<file path="config.mk">
export PLATFORM = asap7
export DESIGN_NAME = axis_cmd_gpio
export DESIGN_NICKNAME = d
export VERILOG_FILES = /design/src/rtl/axis_gpio_pkg.sv /design/src/rtl/ascii_hex_decode.sv /design/src/rtl/axis_cmd_gpio.sv
export SDC_FILE = /design/constraint.sdc
export NUM_CORES = 1
export LEC_CHECK = 0
export ABC_AREA = 0
export BUFFER_PORTS_ARGS = -buffer_cell BUFx2_ASAP7_75t_R
export CAP_MARGIN = 20
export CORE_MARGIN = 1.5
export CORE_UTILIZATION = 50
export CORNER = BC
export DETAILED_ROUTE_END_ITERATION = 7
export GPL_TIMING_DRIVEN = 0
export PLACE_DENSITY = 0.72
export SETUP_SLACK_MARGIN = 10.0
export SYNTH_ARGS = -nofsm -noshare
export SYNTH_HDL_FRONTEND = slang
export SYNTH_SLANG_ARGS = --single-unit
export TNS_END_PERCENT = 10
</file>
<file path="constraint.sdc">
# times in ps, capacitances in fF
create_clock -name s00_axis_aclk -period 300 [get_ports s00_axis_aclk]
set_clock_uncertainty 20 [all_clocks]
set_input_delay 45 -clock s00_axis_aclk [delete_from_list [all_inputs] [get_ports s00_axis_aclk]]
set_output_delay 45 -clock s00_axis_aclk [all_outputs]
set_load 1 [all_outputs]
</file>
<file path="src/rtl/axis_gpio_pkg.sv">
// Shared definitions for the ASCII command-to-GPIO parser.
//   ASCII_CR / ASCII_LF : the two line terminators
//   parse_state_e       : parser states (PREFIX, DIGITS, EOL_WAIT, DISCARD)
//   hex_nibble()        : ASCII byte -> {valid, nibble[3:0]}, case-insensitive
package axis_gpio_pkg;

    localparam logic [7:0] ASCII_CR = 8'h0D;
    localparam logic [7:0] ASCII_LF = 8'h0A;

    typedef enum logic [1:0] {
        PREFIX   = 2'd0,
        DIGITS   = 2'd1,
        EOL_WAIT = 2'd2,
        DISCARD  = 2'd3
    } parse_state_e;

    // Bit 4 flags a valid hex character; bits 3:0 hold its value.
    // Letters: low nibble of 'A'/'a' is 1, so adding 9 yields 10.
    function automatic logic [4:0] hex_nibble(input logic [7:0] b);
        logic [4:0] r;
        r = '0;
        if (b >= 8'h30 && b <= 8'h39) begin
            r = {1'b1, b[3:0]};
        end else if ((b >= 8'h41 && b <= 8'h46) || (b >= 8'h61 && b <= 8'h66)) begin
            r = {1'b1, b[3:0] + 4'd9};
        end
        return r;
    endfunction

endpackage

</file>
<file path="src/rtl/ascii_hex_decode.sv">
// Combinational classifier for one ASCII byte.
//   byte_i    : incoming character
//   is_hex_o  : byte is [0-9A-Fa-f]
//   nibble_o  : value of the hex digit (0 when not hex)
//   is_eol_o  : byte is CR or LF
module ascii_hex_decode
    import axis_gpio_pkg::*;
(
    input  logic [7:0] byte_i,
    output logic       is_hex_o,
    output logic [3:0] nibble_o,
    output logic       is_eol_o
);

    logic [4:0] hex_w;

    assign hex_w    = hex_nibble(byte_i);
    assign is_hex_o = hex_w[4];
    assign nibble_o = hex_w[3:0];
    assign is_eol_o = (byte_i == ASCII_CR) || (byte_i == ASCII_LF);

endmodule

</file>
<file path="src/rtl/axis_cmd_gpio.sv">
// AXI-Stream slave that parses "LED=0xHHHH<CR|LF>" text lines and drives the
// decoded value on a registered GPIO bus. Malformed lines are dropped and
// counted without touching the GPIO outputs.
//   s00_axis_aclk / s00_axis_aresetn : clock, async active-low reset
//   s00_axis_tdata/tvalid/tlast      : byte stream input
//   s00_axis_tready                  : registered, 1 from the first clock after reset
//   gpio_out                         : last committed value
//   cmd_done / cmd_err               : 1-cycle pulses for commit / rejected line
//   err_count                        : saturating count of rejected lines
// Handshake: a byte is consumed on a rising edge where tvalid & tready are both
// high; tready never drops after reset, so every beat completes in one cycle.
// tlast acts as an implicit end-of-line after the byte's own effect.
module axis_cmd_gpio
    import axis_gpio_pkg::*;
#(
    parameter int                        PREFIX_CHARS  = 6,
    parameter logic [8*PREFIX_CHARS-1:0] PREFIX_STRING = "LED=0x",
    parameter int                        GPIO_WIDTH    = 16,
    parameter logic [GPIO_WIDTH-1:0]     GPIO_INIT     = '0,
    parameter int                        AXI_WIDTH     = 8
) (
    input  logic                  s00_axis_aclk,
    input  logic                  s00_axis_aresetn,
    input  logic [AXI_WIDTH-1:0]  s00_axis_tdata,
    input  logic                  s00_axis_tvalid,
    input  logic                  s00_axis_tlast,
    output logic                  s00_axis_tready,
    output logic [GPIO_WIDTH-1:0] gpio_out,
    output logic                  cmd_done,
    output logic                  cmd_err,
    output logic [7:0]            err_count
);

    localparam int HEX_DIGITS = (GPIO_WIDTH + 3) / 4;
    localparam int ACC_W      = 4 * HEX_DIGITS;
    localparam int IDX_W      = $clog2(PREFIX_CHARS + 1);
    localparam int CNT_W      = $clog2(HEX_DIGITS + 1);

    parse_state_e          state_q, state_d;
    logic [IDX_W-1:0]      idx_q, idx_d;
    logic [CNT_W-1:0]      cnt_q, cnt_d;
    logic [ACC_W-1:0]      acc_q, acc_d;
    logic [GPIO_WIDTH-1:0] gpio_q;
    logic                  done_q, err_q, tready_q;
    logic [7:0]            err_cnt_q;

    logic       beat, commit, err;
    logic [7:0] byte_w, prefix_char;
    logic       is_hex, is_eol;
    logic [3:0] nibble;

    assign byte_w = s00_axis_tdata[7:0];
    assign beat   = s00_axis_tvalid & tready_q;

    ascii_hex_decode u_dec (
        .byte_i   (byte_w),
        .is_hex_o (is_hex),
        .nibble_o (nibble),
        .is_eol_o (is_eol)
    );

    // First prefix character lives in the most significant byte.
    assign prefix_char = PREFIX_STRING[8*(PREFIX_CHARS-1-int'(idx_q)) +: 8];

    always_comb begin
        state_d = state_q;
        idx_d   = idx_q;
        cnt_d   = cnt_q;
        acc_d   = acc_q;
        commit  = 1'b0;
        err     = 1'b0;
        if (beat) begin
            case (state_q)
                PREFIX: begin
                    if (byte_w == prefix_char) begin
                        if (idx_q == IDX_W'(PREFIX_CHARS - 1)) begin
                            state_d = DIGITS;
                            idx_d   = '0;
                            cnt_d   = '0;
                            acc_d   = '0;
                        end else begin
                            idx_d = idx_q + IDX_W'(1);
                        end
                        // Packet ended part-way through a command line.
                        if (s00_axis_tlast) begin
                            err     = 1'b1;
                            state_d = PREFIX;
                            idx_d   = '0;
                        end
                    end else if (is_eol && idx_q == '0) begin
                        // Blank line or second half of CRLF: nothing to do.
                        state_d = PREFIX;
                    end else begin
                        err     = 1'b1;
                        idx_d   = '0;
                        state_d = (is_eol || s00_axis_tlast) ? PREFIX : DISCARD;
                    end
                end
                DIGITS: begin
                    if (is_hex) begin
                        acc_d = {acc_q[ACC_W-5:0], nibble};
                        cnt_d = cnt_q + CNT_W'(1);
                        if (cnt_q == CNT_W'(HEX_DIGITS - 1)) begin
                            if (s00_axis_tlast) begin
                                commit  = 1'b1;
                                state_d = PREFIX;
                            end else begin
                                state_d = EOL_WAIT;
                            end
                        end else if (s00_axis_tlast) begin
                            err     = 1'b1;
                            state_d = PREFIX;
                        end
                    end else begin
                        err     = 1'b1;
                        state_d = (is_eol || s00_axis_tlast) ? PREFIX : DISCARD;
                    end
                end
                EOL_WAIT: begin
                    if (is_eol) begin
                        commit  = 1'b1;
                        state_d = PREFIX;
                    end else begin
                        err     = 1'b1;
                        state_d = s00_axis_tlast ? PREFIX : DISCARD;
                    end
                end
                DISCARD: begin
                    if (is_eol || s00_axis_tlast) begin
                        state_d = PREFIX;
                    end
                end
                default: begin
                    state_d = PREFIX;
                    idx_d   = '0;
                end
            endcase
        end
    end

    always_ff @(posedge s00_axis_aclk or negedge s00_axis_aresetn) begin
        if (!s00_axis_aresetn) begin
            state_q   <= PREFIX;
            idx_q     <= '0;
            cnt_q     <= '0;
            acc_q     <= '0;
            gpio_q    <= GPIO_INIT;
            done_q    <= 1'b0;
            err_q     <= 1'b0;
            err_cnt_q <= 8'd0;
            tready_q  <= 1'b0;
        end else begin
            state_q  <= state_d;
            idx_q    <= idx_d;
            cnt_q    <= cnt_d;
            acc_q    <= acc_d;
            tready_q <= 1'b1;
            done_q   <= commit;
            err_q    <= err;
            // acc_d already includes the final digit when tlast commits.
            if (commit) begin
                gpio_q <= acc_d[GPIO_WIDTH-1:0];
            end
            if (err && err_cnt_q != 8'hFF) begin
                err_cnt_q <= err_cnt_q + 8'd1;
            end
        end
    end

    assign s00_axis_tready = tready_q;
    assign gpio_out        = gpio_q;
    assign cmd_done        = done_q;
    assign cmd_err         = err_q;
    assign err_count       = err_cnt_q;

endmodule

</file>
==> After elaboration in Yosys (flattened, before gate mapping) <==
Index checks and enable logic that the tools add are counted.
{ "op_classes": {"n_mux": 41, "n_bitwise": 1, "n_eq_ne": 16, "magnitude_cmp": 6, "n_shift": 1, "addsub": 5, "n_reduce_logical": 14} }
{ "op_table": {"columns": ["cell", "count"], "rows": [
  ["$mux W16", 4],
  ["$shiftx A48 B7 Y8 const A", 1],
  ["$pmux W16 S2", 1],
  ["$mux W2", 12],
  ["$mux W3", 7],
  ["$eq A8 B4 Y1 const B", 2],
  ["$ge A8 B7 Y1 const B", 2],
  ["$le A8 B7 Y1 const B", 2],
  ["$mux W1", 11],
  ["$mux W5", 2],
  ["$add A8 B1 Y8 const B", 1],
  ["$eq A8 B8 Y1", 1],
  ["$ge A8 B6 Y1 const B", 1],
  ["$le A8 B6 Y1 const B", 1],
  ["$ne A2 B2 Y1 const B", 4],
  ["$ne A4 B4 Y1 const B", 2],
  ["$ne A8 B8 Y1 const B", 1],
  ["$pmux W2 S4", 1],
  ["$add A3 B1 Y3 const B", 2],
  ["$pmux W3 S2", 1],
  ["$logic_and A1 B1 Y1", 5],
  ["$reduce_and A5 Y1", 1],
  ["$add A4 B4 Y4 const B", 1],
  ["$eq A2 B2 Y1 const B", 2],
  ["other kinds (14)", 16]
]} }
{ "word_totals": {"in_bits": 12, "wordCells": 93, "regBits": 51, "out_inout_bits": 27} }

==> Logic depth before layout (Yosys ltp) <==
Gate-level depths: netlist of run 1.
{ "depth": {"depth_word": 9, "depth_mapped": 10, "mapped_depth_nobuf": 7} }

==> Modules after synthesis <==
A second synthesis of run 1 with hierarchy kept.
{ "hier_totals": {"hier_cells": 307, "hier_area_um2": 44.396} }
{ "by_module_without_submodules": {"columns": ["module", "seq_area_each_um2", "cells_per_inst", "area_each_um2", "instances"], "rows": [
  ["axis_cmd_gpio", 19.333, 278, 41.422, 1],
  ["ascii_hex_decode", 0.000, 29, 2.974, 1]
]} }

==> Worst setup path after synthesis of run 1 <==
No wires, ideal clock.
{ "synth_path": {"path_type": "input-to-reg", "startpoint": "input port s00_axis_tdata[1]", "endpoint": "register gpio_q[15], in the netlist gpio_out[15]", "t_required_ps": 265.3, "setup_slack_ps": 25.9, "stages": 10, "arrival_time_ps": 239.5, "path_buffers": 3, "path_cell_list": "BUFx6f > OR3x1 > AND5x1 > OA21x2 > AND2x2 > AO32x1 > BUFx2 > NAND2x1 > BUFx2 > OA21x2"} }
{ "synth_between": {"elab_chain_cells": 8} }
{ "synth_rtl": {"columns": ["item", "line_no", "text"], "rows": [
  ["start: declaration", "axis_cmd_gpio.sv:24", "input logic [AXI_WIDTH-1:0] s00_axis_tdata,"],
  ["$ge A8 B7 Y1 or $le A8 B7 Y1 (tied branches)", "axis_gpio_pkg.sv:24", "end else if ((b >= 8'h41 && b <= 8'h46) || (b >= 8'h61 && b <= 8'h66)) begin"],
  ["$logic_and A1 B1 Y1", "axis_gpio_pkg.sv:24", null],
  ["$logic_or A1 B1 Y1", "axis_gpio_pkg.sv:24", null],
  ["$mux W5", "axis_gpio_pkg.sv:24", null],
  ["$mux W5", "axis_gpio_pkg.sv:22", "if (b >= 8'h30 && b <= 8'h39) begin"],
  ["$mux W16 or $mux W1 (tied branches)", "axis_cmd_gpio.sv:100", "if (is_hex) begin"],
  ["$pmux W16 S2 or $pmux W1 S2 (tied branches)", "axis_cmd_gpio.sv:73", "case (state_q)"],
  ["$mux W16 or $mux W1 (tied branches)", "axis_cmd_gpio.sv:72", "if (beat) begin"],
  ["end signal: assignment", "axis_cmd_gpio.sv:162", "gpio_q <= acc_d[GPIO_WIDTH-1:0];"],
  ["end: declaration", "axis_cmd_gpio.sv:43", "logic [GPIO_WIDTH-1:0] gpio_q;"]
]} }
Several ways; a longest one is shown, not always the timed one.
A chain may end at the register's enable or synchronous reset.

==> Worst setup path after layout of run 1 <==
{ "layout_path": {"startpoint": "register state_q[0]", "endpoint": "register gpio_q[15], in the netlist gpio_out[15]"} }
{ "layout_between": {"elab_chain_cells": 3} }
{ "layout_rtl": {"columns": ["item", "line_no", "text"], "rows": [
  ["start: declaration", "axis_cmd_gpio.sv:39", "parse_state_e state_q, state_d;"],
  ["start signal: assignment", "axis_cmd_gpio.sv:153", "state_q <= state_d;"],
  ["$eq A2 B1 Y1, or another cell as far along", "axis_cmd_gpio.sv:73", null],
  ["$pmux W16 S2 or $pmux W1 S2 (tied branches)", "axis_cmd_gpio.sv:73", null],
  ["$mux W16 or $mux W1 (tied branches)", "axis_cmd_gpio.sv:72", null]
]} }
Several ways; a longest one is shown, not always the timed one.

==> qor.txt, run 1 <==
Final period util -> 93.4%
max_cap viols -> 0
final net count -> 408
Crit path largest cell delay -> 43 ps
Final Hold Vio Count -> 0
post-route insts no fill -> 465
Syn. warnings -> 1
final setup fails -> 0
crit start category -> flip-flop
CTS clk-pin slew, worst paths -> 31 ps
busiest metal layer after global routing -> M2
Fmax achieved -> 3.57 GHz
TritonCTS Sinks -> 51
H-tree depth -> 2
GRT Overall Usage -> 6.26%
most area-consuming cells after synthesis -> DFFASRHQNx1 44%, OA21x2 5.8%, OAI22x1 5.3%, AO21x1 5.0%, INVx1 4.2%
RD Place Congestion -> 0.533
cell count after synthesis -> 303
worst path required time -> 310 ps
area share of the largest cell type after synthesis -> 44.1%
Rows -> 34
vias in the first global route -> 2742
M2 Usage GRT -> 14.3%
Die Width -> 12.4 um
DRT antenna net count -> 0
register area share after synthesis -> 44.1%
final core utilization -> 60.1%
I/O pins -> 39
critical setup path kind -> flip-flop to flip-flop
post-layout min period -> 280 ps
Netlist cell types -> 35
Crit. End Element -> flip-flop
outcome -> complete, no violations
DRT iter0 DRCs -> 67
number of diodes -> 0
die area -> 153 um^2
cell taking the most area after synthesis -> DFFASRHQNx1
Leakage -> 28.2 nW
Initial Util -> 51.1%
crit path max fanout -> 10
Post-Place Cells -> 453
DR vias/cell -> 6.32
WP data arrival -> 290 ps
relative slew slack -> 47.5%
M3 GRT Util -> 13.2%
Synth Area per Inst -> 0.145 um^2
Clock Latency Late Sink -> 43 ps
RSZ-0062 raised after global routing -> false
Routed wire per std cell -> 1.64 um
number of synthesized register bits -> 51
synthesis-to-finish area growth -> 17.6%
slowest cell on the critical path -> DFFASRHQNx1
cts bufs inserted -> 5
setup TNS -> 0 ps
Die Y -> 12.4 um
area of the core -> 85.8 um^2
DRC Markers -> 0
Power per Cell Area -> 13300 nW/um^2
cts-stage hold buffer count -> 0
Slew Limit Fails -> 0
VDD IR max -> 3650 uV
GRT overflow -> 0
first-pass GRT wire length -> 1280 um
Slew @ Worst Pin -> 168 ps
Worst Hold Class -> primary input to flip-flop
clk root buf -> BUFx2
CTS tree -> built
hpwl dp -> 582 um
layout cell share with drive strength beyond 1 -> 30.5%
ys flop type -> DFFASRHQNx1
Post-synth ARST share -> 100%
CP Cell Sequence -> BUFx2, INVx1, AND2x2, OA21x2, AND2x2, AO32x1, BUFx2, NAND2x2, BUFx3, OA21x2
M4 Use GR -> 1.44%
largest net degree at the start of global routing -> 52
port bufs -> 31
vias -> 2940
Final Routed Wirelength -> 761 um
clk buf depth -> 2
Post-Synthesis Cell Area -> 43.8 um^2
first drt pass iteration count -> 3
## stage by stage
| step | hold slack (ps) | setup WS (ps) | cell area [um^2] | power (W) |
|---|---|---|---|---|
| global placement | 16.9 | 9.49 | 50.3 | 0.000556 |
| global route | 8.53 | 12.0 | 51.6 | 0.000711 |
| finish | 9.56 | 19.7 | 51.6 | 0.000688 |
| CTS | 7.69 | 11.1 | 51.1 | 0.000690 |
| floorplan | 8.10 | 25.9 | 46.1 | 0.000507 |
| detailed placement | 16.6 | 9.95 | 50.3 | 0.000558 |
## worst max-delay path: cells and delay by family (launching register included)
kind                   cells  cell delay (ps)
AOI/OAI and AO/OA          3               62
buffers and inverters      4               82
and+or+nand+nor            3               58
DFF                        1               43
## cell usage in the layout (no fill, tap or decap), types with 8 or more instances in the layout
| cell | Yosys | final |
|---|---|---|
| DFFASRHQNx1 | 51 | 51 |
| BUFx6f | 8 | 8 |
| NAND2x1 | 15 | 14 |
| AND2x2 | 12 | 12 |
| OA21x2 | 25 | 25 |
| NOR2x1 | 14 | 14 |
| BUFx3 | 2 | 8 |
| BUFx2 | 12 | 46 |
| AO21x1 | 25 | 25 |
| OR3x1 | 11 | 11 |
| TIEHIx1 | 1 | 52 |
| INVx1 | 42 | 42 |
| OR4x1 | 8 | 8 |
| OAI22x1 | 16 | 16 |
## repair_timing
item / in CTS / in global routing
setup endpoints to repair: 0 / 12
endpoints found under the hold margin: 0 / 0
setup buffers: 0 / 4
resized for setup: 0 / 3
## synthesized netlist by cell type (3+ instances only)
| master | count |
|---|---|
| INVx1 | 42 |
| AND3x1 | 7 |
| OR3x1 | 11 |
| AO21x1 | 25 |
| AND2x2 | 12 |
| BUFx6f | 8 |
| BUFx2 | 12 |
| OR4x1 | 8 |
| NAND2x1 | 15 |
| OA21x2 | 25 |
| OR2x2 | 5 |
| OAI22x1 | 16 |
| NOR2x1 | 14 |
| XNOR2x2 | 7 |
| AO221x1 | 4 |
| AOI21x1 | 4 |
| DFFASRHQNx1 | 51 |
| NOR3x1 | 3 |
| OAI21x1 | 5 |
| AND4x1 | 6 |
| OR5x1 | 3 |
## worst paths after layout
check / from / endpoint / slack, ps / depth (start not counted)
worst min-delay path: s00_axis_tdata[0] / acc_q[2] / 10 / 4
min in group asynchronous: s00_axis_aresetn / cmd_done / 10 / 1
worst min register to register: acc_q[14] / acc_q[14] / 16 / 1
max in group asynchronous: s00_axis_aresetn / cmd_err / 215 / 1
worst max register to register: state_q[0] / gpio_out[15] / 20 / 10
worst max-delay path: state_q[0] / gpio_out[15] / 20 / 10
## logic make-up after synthesis
| logic type | count (synthesis) | share of synthesized area [%] |
|---|---|---|
| and+or+nand+nor | 88 | 19.3 |
| AOI/OAI and AO/OA | 88 | 23.4 |
| buffers and inverters | 65 | 9.38 |
| other | 1 | 0.0998 |
| DFF | 51 | 44.1 |
| xor gates and xnor gates | 10 | 3.76 |
## registers in the layout, summed over array words and instances (netlist names)
| name | cells |
|---|---|
| acc_q | 16 |
| state_q | 2 |
| err_count | 8 |
| cnt_q | 3 |
| idx_q | 3 |
| gpio_out | 16 |
| s00_axis_tready | 1 |
| cmd_done | 1 |
| cmd_err | 1 |
## routing by layer
metal,vias up,routed length [um]
M5,0,18
M2,1602,286
M1,1159,-
M6,0,0
M7,-,0
M4,27,59
M3,152,396
## area by class of cell
type                            count  area [um^2]
Tap cell                           68         1.98
Fill cell                         470         34.2
Timing Repair Buffer               35         2.61
Buffer                             22         2.25
Tie cell                           52         2.27
Clock inverter                      1       0.0875
Inverter                           43         1.90
Multi-Input combinational cell    186         20.4
Sequential cell                    51         19.3
Clock buffer                        7        0.714
## power by group
| part | switching, W | leakage, nW | internal [W] |
|---|---|---|---|
| logic | 0.000120 | 21.8 | 0.000119 |
| registers | 0.0000439 | 5.77 | 0.000269 |
| clock network | 0.0000809 | 0.587 | 0.0000552 |
| total | 0.000245 | 28.2 | 0.000443 |
No activity file was read; power rests on OpenSTA's default activity.
==> run 2, diff against run 1 <==
PLACE_DENSITY = 0.71   (was 0.72)
SLEW_MARGIN = 0   (was unset)
SYNTH_HIERARCHICAL = 1   (was unset)
SYNTH_MINIMUM_KEEP_SIZE = 0   (was unset)
==> qor.txt, run 2 <==
final setup fails -> 0 (unchanged)
crit start category -> primary input (was flip-flop)
outcome -> complete, no violations (unchanged)
total chip power -> 0.000616 W (was 0.000688 W)
TritonCTS Sinks -> 51 (unchanged)
GRT Overall Usage -> 6.19% (was 6.26%)
layout cell share with drive strength beyond 1 -> 30.0% (was 30.5%)
Final period util -> 94.9% (was 93.4%)
vias in the first global route -> 2790 (was 2742)
DRT M2 WL -> 302 um (was 286 um)
CTS resizes -> 0 (unchanged)
first-pass GRT wire length -> 1280 um (about the same)
worst path required time -> 310 ps (about the same)
DRT iter0 DRCs -> 95 (was 67)
Clock Latency Late Sink -> 43 ps (about the same)
final net count -> 414 (was 408)
critical setup path kind -> primary input to flip-flop (was flip-flop to flip-flop)
hpwl dp -> 583 um (was 582 um)
RSZ-0062 raised after global routing -> false (unchanged)
most common cell in the netlist -> DFFASRHQNx1 (unchanged)
number of diodes -> 0 (unchanged)
WP data arrival -> 294 ps (was 290 ps)
M3 wire len -> 374 um (was 396 um)
register area share after synthesis -> 43.5% (was 44.1%)
relative slew slack -> 48.6% (was 47.5%)
number of synthesized register bits -> 51 (unchanged)
CP Cell Sequence -> BUFx2, BUFx6f, OR3x1, OA21x2, AO22x1, AND3x1, AND3x1, AO32x1, BUFx2, NAND2x1, BUFx3, OA21x2 (was BUFx2, INVx1, AND2x2, OA21x2, AND2x2, AO32x1, BUFx2, NAND2x2, BUFx3, OA21x2)
vias -> 3049 (was 2940)
RD Place Congestion -> 0.533 (about the same)
Crit path largest cell delay -> 27 ps (was 43 ps)
cts-stage hold buffer count -> 0 (unchanged)
die area -> 154 um^2 (was 153 um^2)
sequential cell area -> 19.3 um^2 (unchanged)
fillcell total -> 518 (was 470)
Slew Limit Fails -> 0 (unchanged)
synthesis-to-finish area growth -> 17.2% (was 17.6%)
Initial Util -> 51.5% (was 51.1%)
cell taking the most area after synthesis -> DFFASRHQNx1 (unchanged)
Routed wire per std cell -> 1.64 um (about the same)
Crit. End Element -> flip-flop (unchanged)
Post-synth ARST share -> 100% (unchanged)
port bufs -> 37 (was 31)
Power per Cell Area -> 11800 nW/um^2 (was 13300 nW/um^2)
multi-input logic area -> 20.5 um^2 (was 20.4 um^2)
most frequent cells in the layout -> 52 x TIEHIx1, 51 x DFFASRHQNx1, 50 x INVx1, 48 x BUFx2, 31 x AO21x1 (was 52 x TIEHIx1, 51 x DFFASRHQNx1, 46 x BUFx2, 42 x INVx1)
ys flop type -> DFFASRHQNx1 (unchanged)
post-layout min period -> 285 ps (was 280 ps)
first drt pass iteration count -> 3 (unchanged)
area of the core -> 86.3 um^2 (was 85.8 um^2)
max_cap viols -> 0 (unchanged)
cell count after synthesis -> 307 (was 303)
CTS tree -> built (unchanged)
clk buf depth -> 2 (unchanged)
Post-Place Cells -> 463 (was 453)
DRC Markers -> 0 (unchanged)
I/O pins -> 39 (unchanged)
Final Hold Vio Count -> 0 (unchanged)
post-route insts no fill -> 471 (was 465)
Worst Hold Class -> primary input to asynchronous set/reset pin (was primary input to flip-flop)
DRT antenna net count -> 0 (unchanged)
setup TNS -> 0 ps (unchanged)
slowest cell on the critical path -> NAND2x1 (was DFFASRHQNx1)
clk root buf -> BUFx2 (unchanged)
design area -> 52.0 um^2 (was 51.6 um^2)
crit path max fanout -> 10 (unchanged)
Final Routed Wirelength -> 771 um (was 761 um)
area share of the largest cell type after synthesis -> 43.5% (was 44.1%)
Post-CTS Setup Inserts -> 0 (unchanged)
Synth Area per Inst -> 0.145 um^2 (about the same)
H-tree depth -> 2 (unchanged)
commonest cells in the netlist -> 51 x DFFASRHQNx1, 50 x INVx1, 31 x AO21x1, 22 x OA21x2, 17 x OAI22x1 (was 51 x DFFASRHQNx1, 42 x INVx1, 25 x AO21x1, 25 x OA21x2, 16 x OAI22x1)
CTS clk-pin slew, worst paths -> 35 ps (was 31 ps)
GRT overflow -> 0 (unchanged)
Fmax achieved -> 3.51 GHz (was 3.57 GHz)
DR vias/cell -> 6.47 (was 6.32)
most area-consuming cells after synthesis -> DFFASRHQNx1 44%, AO21x1 6.1%, OAI22x1 5.6%, OA21x2 5.1%, INVx1 4.9% (was DFFASRHQNx1 44%, OA21x2 5.8%, OAI22x1 5.3%, AO21x1 5.0%, INVx1 4.2%)
Netlist cell types -> 44 (was 35)
Die Y -> 12.4 um (about the same)
most common library cell in the layout ignoring fill and taps -> TIEHIx1 (unchanged)
cts bufs inserted -> 5 (unchanged)
Leakage -> 30.4 nW (was 28.2 nW)
Die Width -> 12.4 um (about the same)
largest net degree at the start of global routing -> 52 (unchanged)
placed cell area -> 51.3 um^2 (was 50.3 um^2)
Syn. warnings -> 33 (was 1)
routed length on M4 -> 69 um (was 59 um)
Rows -> 34 (unchanged)
VDD IR max -> 2830 uV (was 3650 uV)
Slew @ Worst Pin -> 165 ps (was 168 ps)
Post-Synthesis Cell Area -> 44.4 um^2 (was 43.8 um^2)
## run 2: critical path, delay by kind of cell
family,cells,cell delay [ps]
AOI/OAI and AO/OA,4,76
and+or+nand+nor,4,89
buffers and inverters,4,79
## run 2: power breakdown
group | internal (W) | switching, W
sequential | 0.000269 | 0.0000386
combinational | 0.0000843 | 0.0000959
clock | 0.0000431 | 0.0000849
total | 0.000396 | 0.000219
## run 2: path summary, 6_finish.rpt
kind / to / depth (start not counted) / slack [ps] / startpoint
max in group asynchronous: idx_q[2] / 1 / 216 / s00_axis_aresetn
min: gpio_out[14] / 1 / 9 / s00_axis_aresetn
min reg2reg: acc_q[15] / 1 / 16 / acc_q[15]
max: gpio_out[15] / 12 / 15 / s00_axis_tdata[0]
min in group s00_axis_aclk: acc_q[2] / 4 / 12 / s00_axis_tdata[2]
max reg2reg: gpio_out[15] / 9 / 25 / state_q[0]
## run 2: cell families after synthesis
group / share of synthesized area [%]
AO/OA/AOI/OAI: 26.9
other: 0.0985
AND/OR/NAND/NOR: 16.2
XOR/XNOR: 3.12
buffers and inverters: 10.2
flip-flops: 43.5
## run 2: final cells by class
type                            count  area share [%]
Multi-Input combinational cell    185            39.4
Sequential cell                    51            37.2
Timing Repair Buffer               37            5.18
Inverter                           52            4.51
Tie cell                           52            4.37
Buffer                             18            4.18
Tap cell                           68            3.81
Clock buffer                        6            1.04
Clock inverter                      2           0.336
## run 2: stage by stage
step / worst slack (ps) / utilization [%] / hold slack, ps
after CTS: 18.0 / 60.3 / 9.02
after global routing: 10.3 / 60.3 / 10.6
after global placement: -27.1 / 59.5 / 16.6
final: 15.4 / 60.3 / 9.47
after detailed placement: -27.1 / 59.5 / 16.9
after floorplan: 11.8 / - / 8.10
## run 2: routing by layer
metal	share of wire [%]	track usage, %	vias to the layer above
M1	-	-	1192
M2	39	14.4	1696
M5	3.1	1.54	0
M4	8.9	2.02	23
M6	0	0	0
M7	0	0	-
M3	49	12.3	138
==> run 3, diff against run 2 <==
CORE_UTILIZATION = 59   (was 50)
PLACE_DENSITY = 0.82   (was 0.71)
==> qor.txt, run 3 (synthesis results as in run 2) <==
outcome -> complete, no violations (unchanged)
RSZ-0062 raised after global routing -> false (unchanged)
TritonCTS Sinks -> 51 (unchanged)
worst reg2reg setup slack -> 25 ps (about the same)
Slew Limit Fails -> 0 (unchanged)
CTS resizes -> 0 (unchanged)
I/O pins -> 39 (unchanged)
synthesis-to-finish area growth -> 17.3% (was 17.2%)
cts bufs inserted -> 5 (unchanged)
Worst Hold Class -> primary input to asynchronous set/reset pin (unchanged)
Die Y -> 11.7 um (was 12.4 um)
design area -> 52.1 um^2 (was 52.0 um^2)
worst path required time -> 309 ps (was 310 ps)
first drt pass iteration count -> 3 (unchanged)
largest net degree at the start of global routing -> 52 (unchanged)
crit start category -> primary input (unchanged)
first-pass GRT wire length -> 1280 um (about the same)
Slew @ Worst Pin -> 176 ps (was 165 ps)
vias -> 3076 (was 3049)
layout cell share with drive strength beyond 1 -> 30.0% (unchanged)
DRT M2 WL -> 281 um (was 302 um)
Leakage -> 30.7 nW (was 30.4 nW)
vias in the first global route -> 2869 (was 2790)
total chip power -> 0.000643 W (was 0.000616 W)
die area -> 136 um^2 (was 154 um^2)
final net count -> 414 (unchanged)
CTS tree -> built (unchanged)
most common library cell in the layout ignoring fill and taps -> TIEHIx1 (unchanged)
crit path to -> gpio_out[11] (was gpio_out[15])
Final period util -> 94.3% (was 94.9%)
WP data arrival -> 292 ps (was 294 ps)
max_cap viols -> 0 (unchanged)
Fmax achieved -> 3.53 GHz (was 3.51 GHz)
Rows -> 31 (was 34)
setup TNS -> 0 ps (unchanged)
Post-CTS Setup Inserts -> 0 (unchanged)
most frequent cells in the layout -> 52 x TIEHIx1, 51 x DFFASRHQNx1, 50 x INVx1, 48 x BUFx2, 31 x AO21x1 (unchanged)
cts-stage hold buffer count -> 0 (unchanged)
fillcell total -> 379 (was 518)
clk buf depth -> 2 (unchanged)
capture point of the worst reg-to-reg path -> err_count[4] (was gpio_out[15])
final setup fails -> 0 (unchanged)
DRC Markers -> 0 (unchanged)
M3 wire len -> 385 um (was 374 um)
Initial Util -> 61.4% (was 51.5%)
number of diodes -> 0 (unchanged)
critical setup path kind -> primary input to flip-flop (unchanged)
DR vias/cell -> 6.62 (was 6.47)
R2R depth -> 8 (was 9)
final core utilization -> 72.0% (was 60.3%)
CP startpoint -> s00_axis_tdata[0] (unchanged)
routed length on M4 -> 65 um (was 69 um)
VDD IR max -> 3180 uV (was 2830 uV)
clk root buf -> BUFx2 (unchanged)
hpwl dp -> 577 um (was 583 um)
port bufs -> 37 (unchanged)
final setup margin -> 17.0 ps (was 15.4 ps)
area of the core -> 72.3 um^2 (was 86.3 um^2)
RD Place Congestion -> 0.537 (was 0.533)
relative slew slack -> 45.0% (was 48.6%)
DRT antenna net count -> 0 (unchanged)
GRT overflow -> 0 (unchanged)
Routed wire per std cell -> 1.63 um (was 1.64 um)
post-layout min period -> 283 ps (was 285 ps)
H-tree depth -> 2 (unchanged)
worst slack, placed -> -24.0 ps (was -27.1 ps)
crit path max fanout -> 10 (unchanged)
Crit. End Element -> flip-flop (unchanged)
worst r2r src -> idx_q[2] (was state_q[0])
Power per Cell Area -> 12300 nW/um^2 (was 11800 nW/um^2)
DRT iter0 DRCs -> 76 (was 95)
CTS clk-pin slew, worst paths -> 33 ps (was 35 ps)
Final Routed Wirelength -> 758 um (was 771 um)
placed cell area -> 51.1 um^2 (was 51.3 um^2)
Clock Latency Late Sink -> 42 ps (was 43 ps)
Die Width -> 11.7 um (was 12.4 um)
Final Hold Vio Count -> 0 (unchanged)
GRT Overall Usage -> 6.91% (was 6.19%)
-- run 3: area by class of cell --
type	count	area [um^2]	area share [%]
Buffer	18	2.17	4.17
Clock buffer	7	0.831	1.60
Clock inverter	1	0.102	0.196
Inverter	52	2.35	4.51
Multi-Input combinational cell	185	20.5	39.4
Sequential cell	51	19.3	37.1
Tap cell	62	1.81	3.47
Tie cell	52	2.27	4.37
Timing Repair Buffer	37	2.70	5.18
-- run 3: worst max-delay path, stage by stage --
cell and delay (ps):
BUFx2 15, BUFx6f 16, OR3x1 23, OA21x2 13, AO22x1 23, AND3x1 22, AND3x1 17, AO32x1 21
BUFx2 21, NAND2x1 26, BUFx3 26, OA21x2 18
-- run 3: worst min-delay path by stage --
stage / depth (start not counted) / startpoint / to / slack, ps
after floorplan: 0 / s00_axis_aresetn / acc_q[0] / 8
after global placement: 1 / acc_q[15] / acc_q[15] / 17
after detailed placement: 1 / acc_q[15] / acc_q[15] / 17
after CTS: 1 / s00_axis_aresetn / idx_q[2] / 9
after global routing: 1 / s00_axis_aresetn / idx_q[2] / 8
final: 1 / s00_axis_aresetn / idx_q[2] / 0.6
-- run 3: where the power goes --
group	switching, W	internal, W
clock	0.0000824	0.0000714
combinational	0.0000969	0.0000843
sequential	0.0000385	0.000269
-- run 3: metrics by stage --
step,std cells,hold WS [ps]
global placement,457,16.5
finish,465,0.577
floorplan,358,8.10
global route,465,7.99
detailed placement,457,16.7
CTS,465,9.44
-- run 3: routing by layer --
metal	part of all wire (%)	global-route usage, %	vias up
M5	3.4	1.91	0
M7	0	0	-
M4	8.6	1.97	23
M1	-	-	1195
M2	37	14.9	1695
M6	0	0	0
M3	51	14.7	163
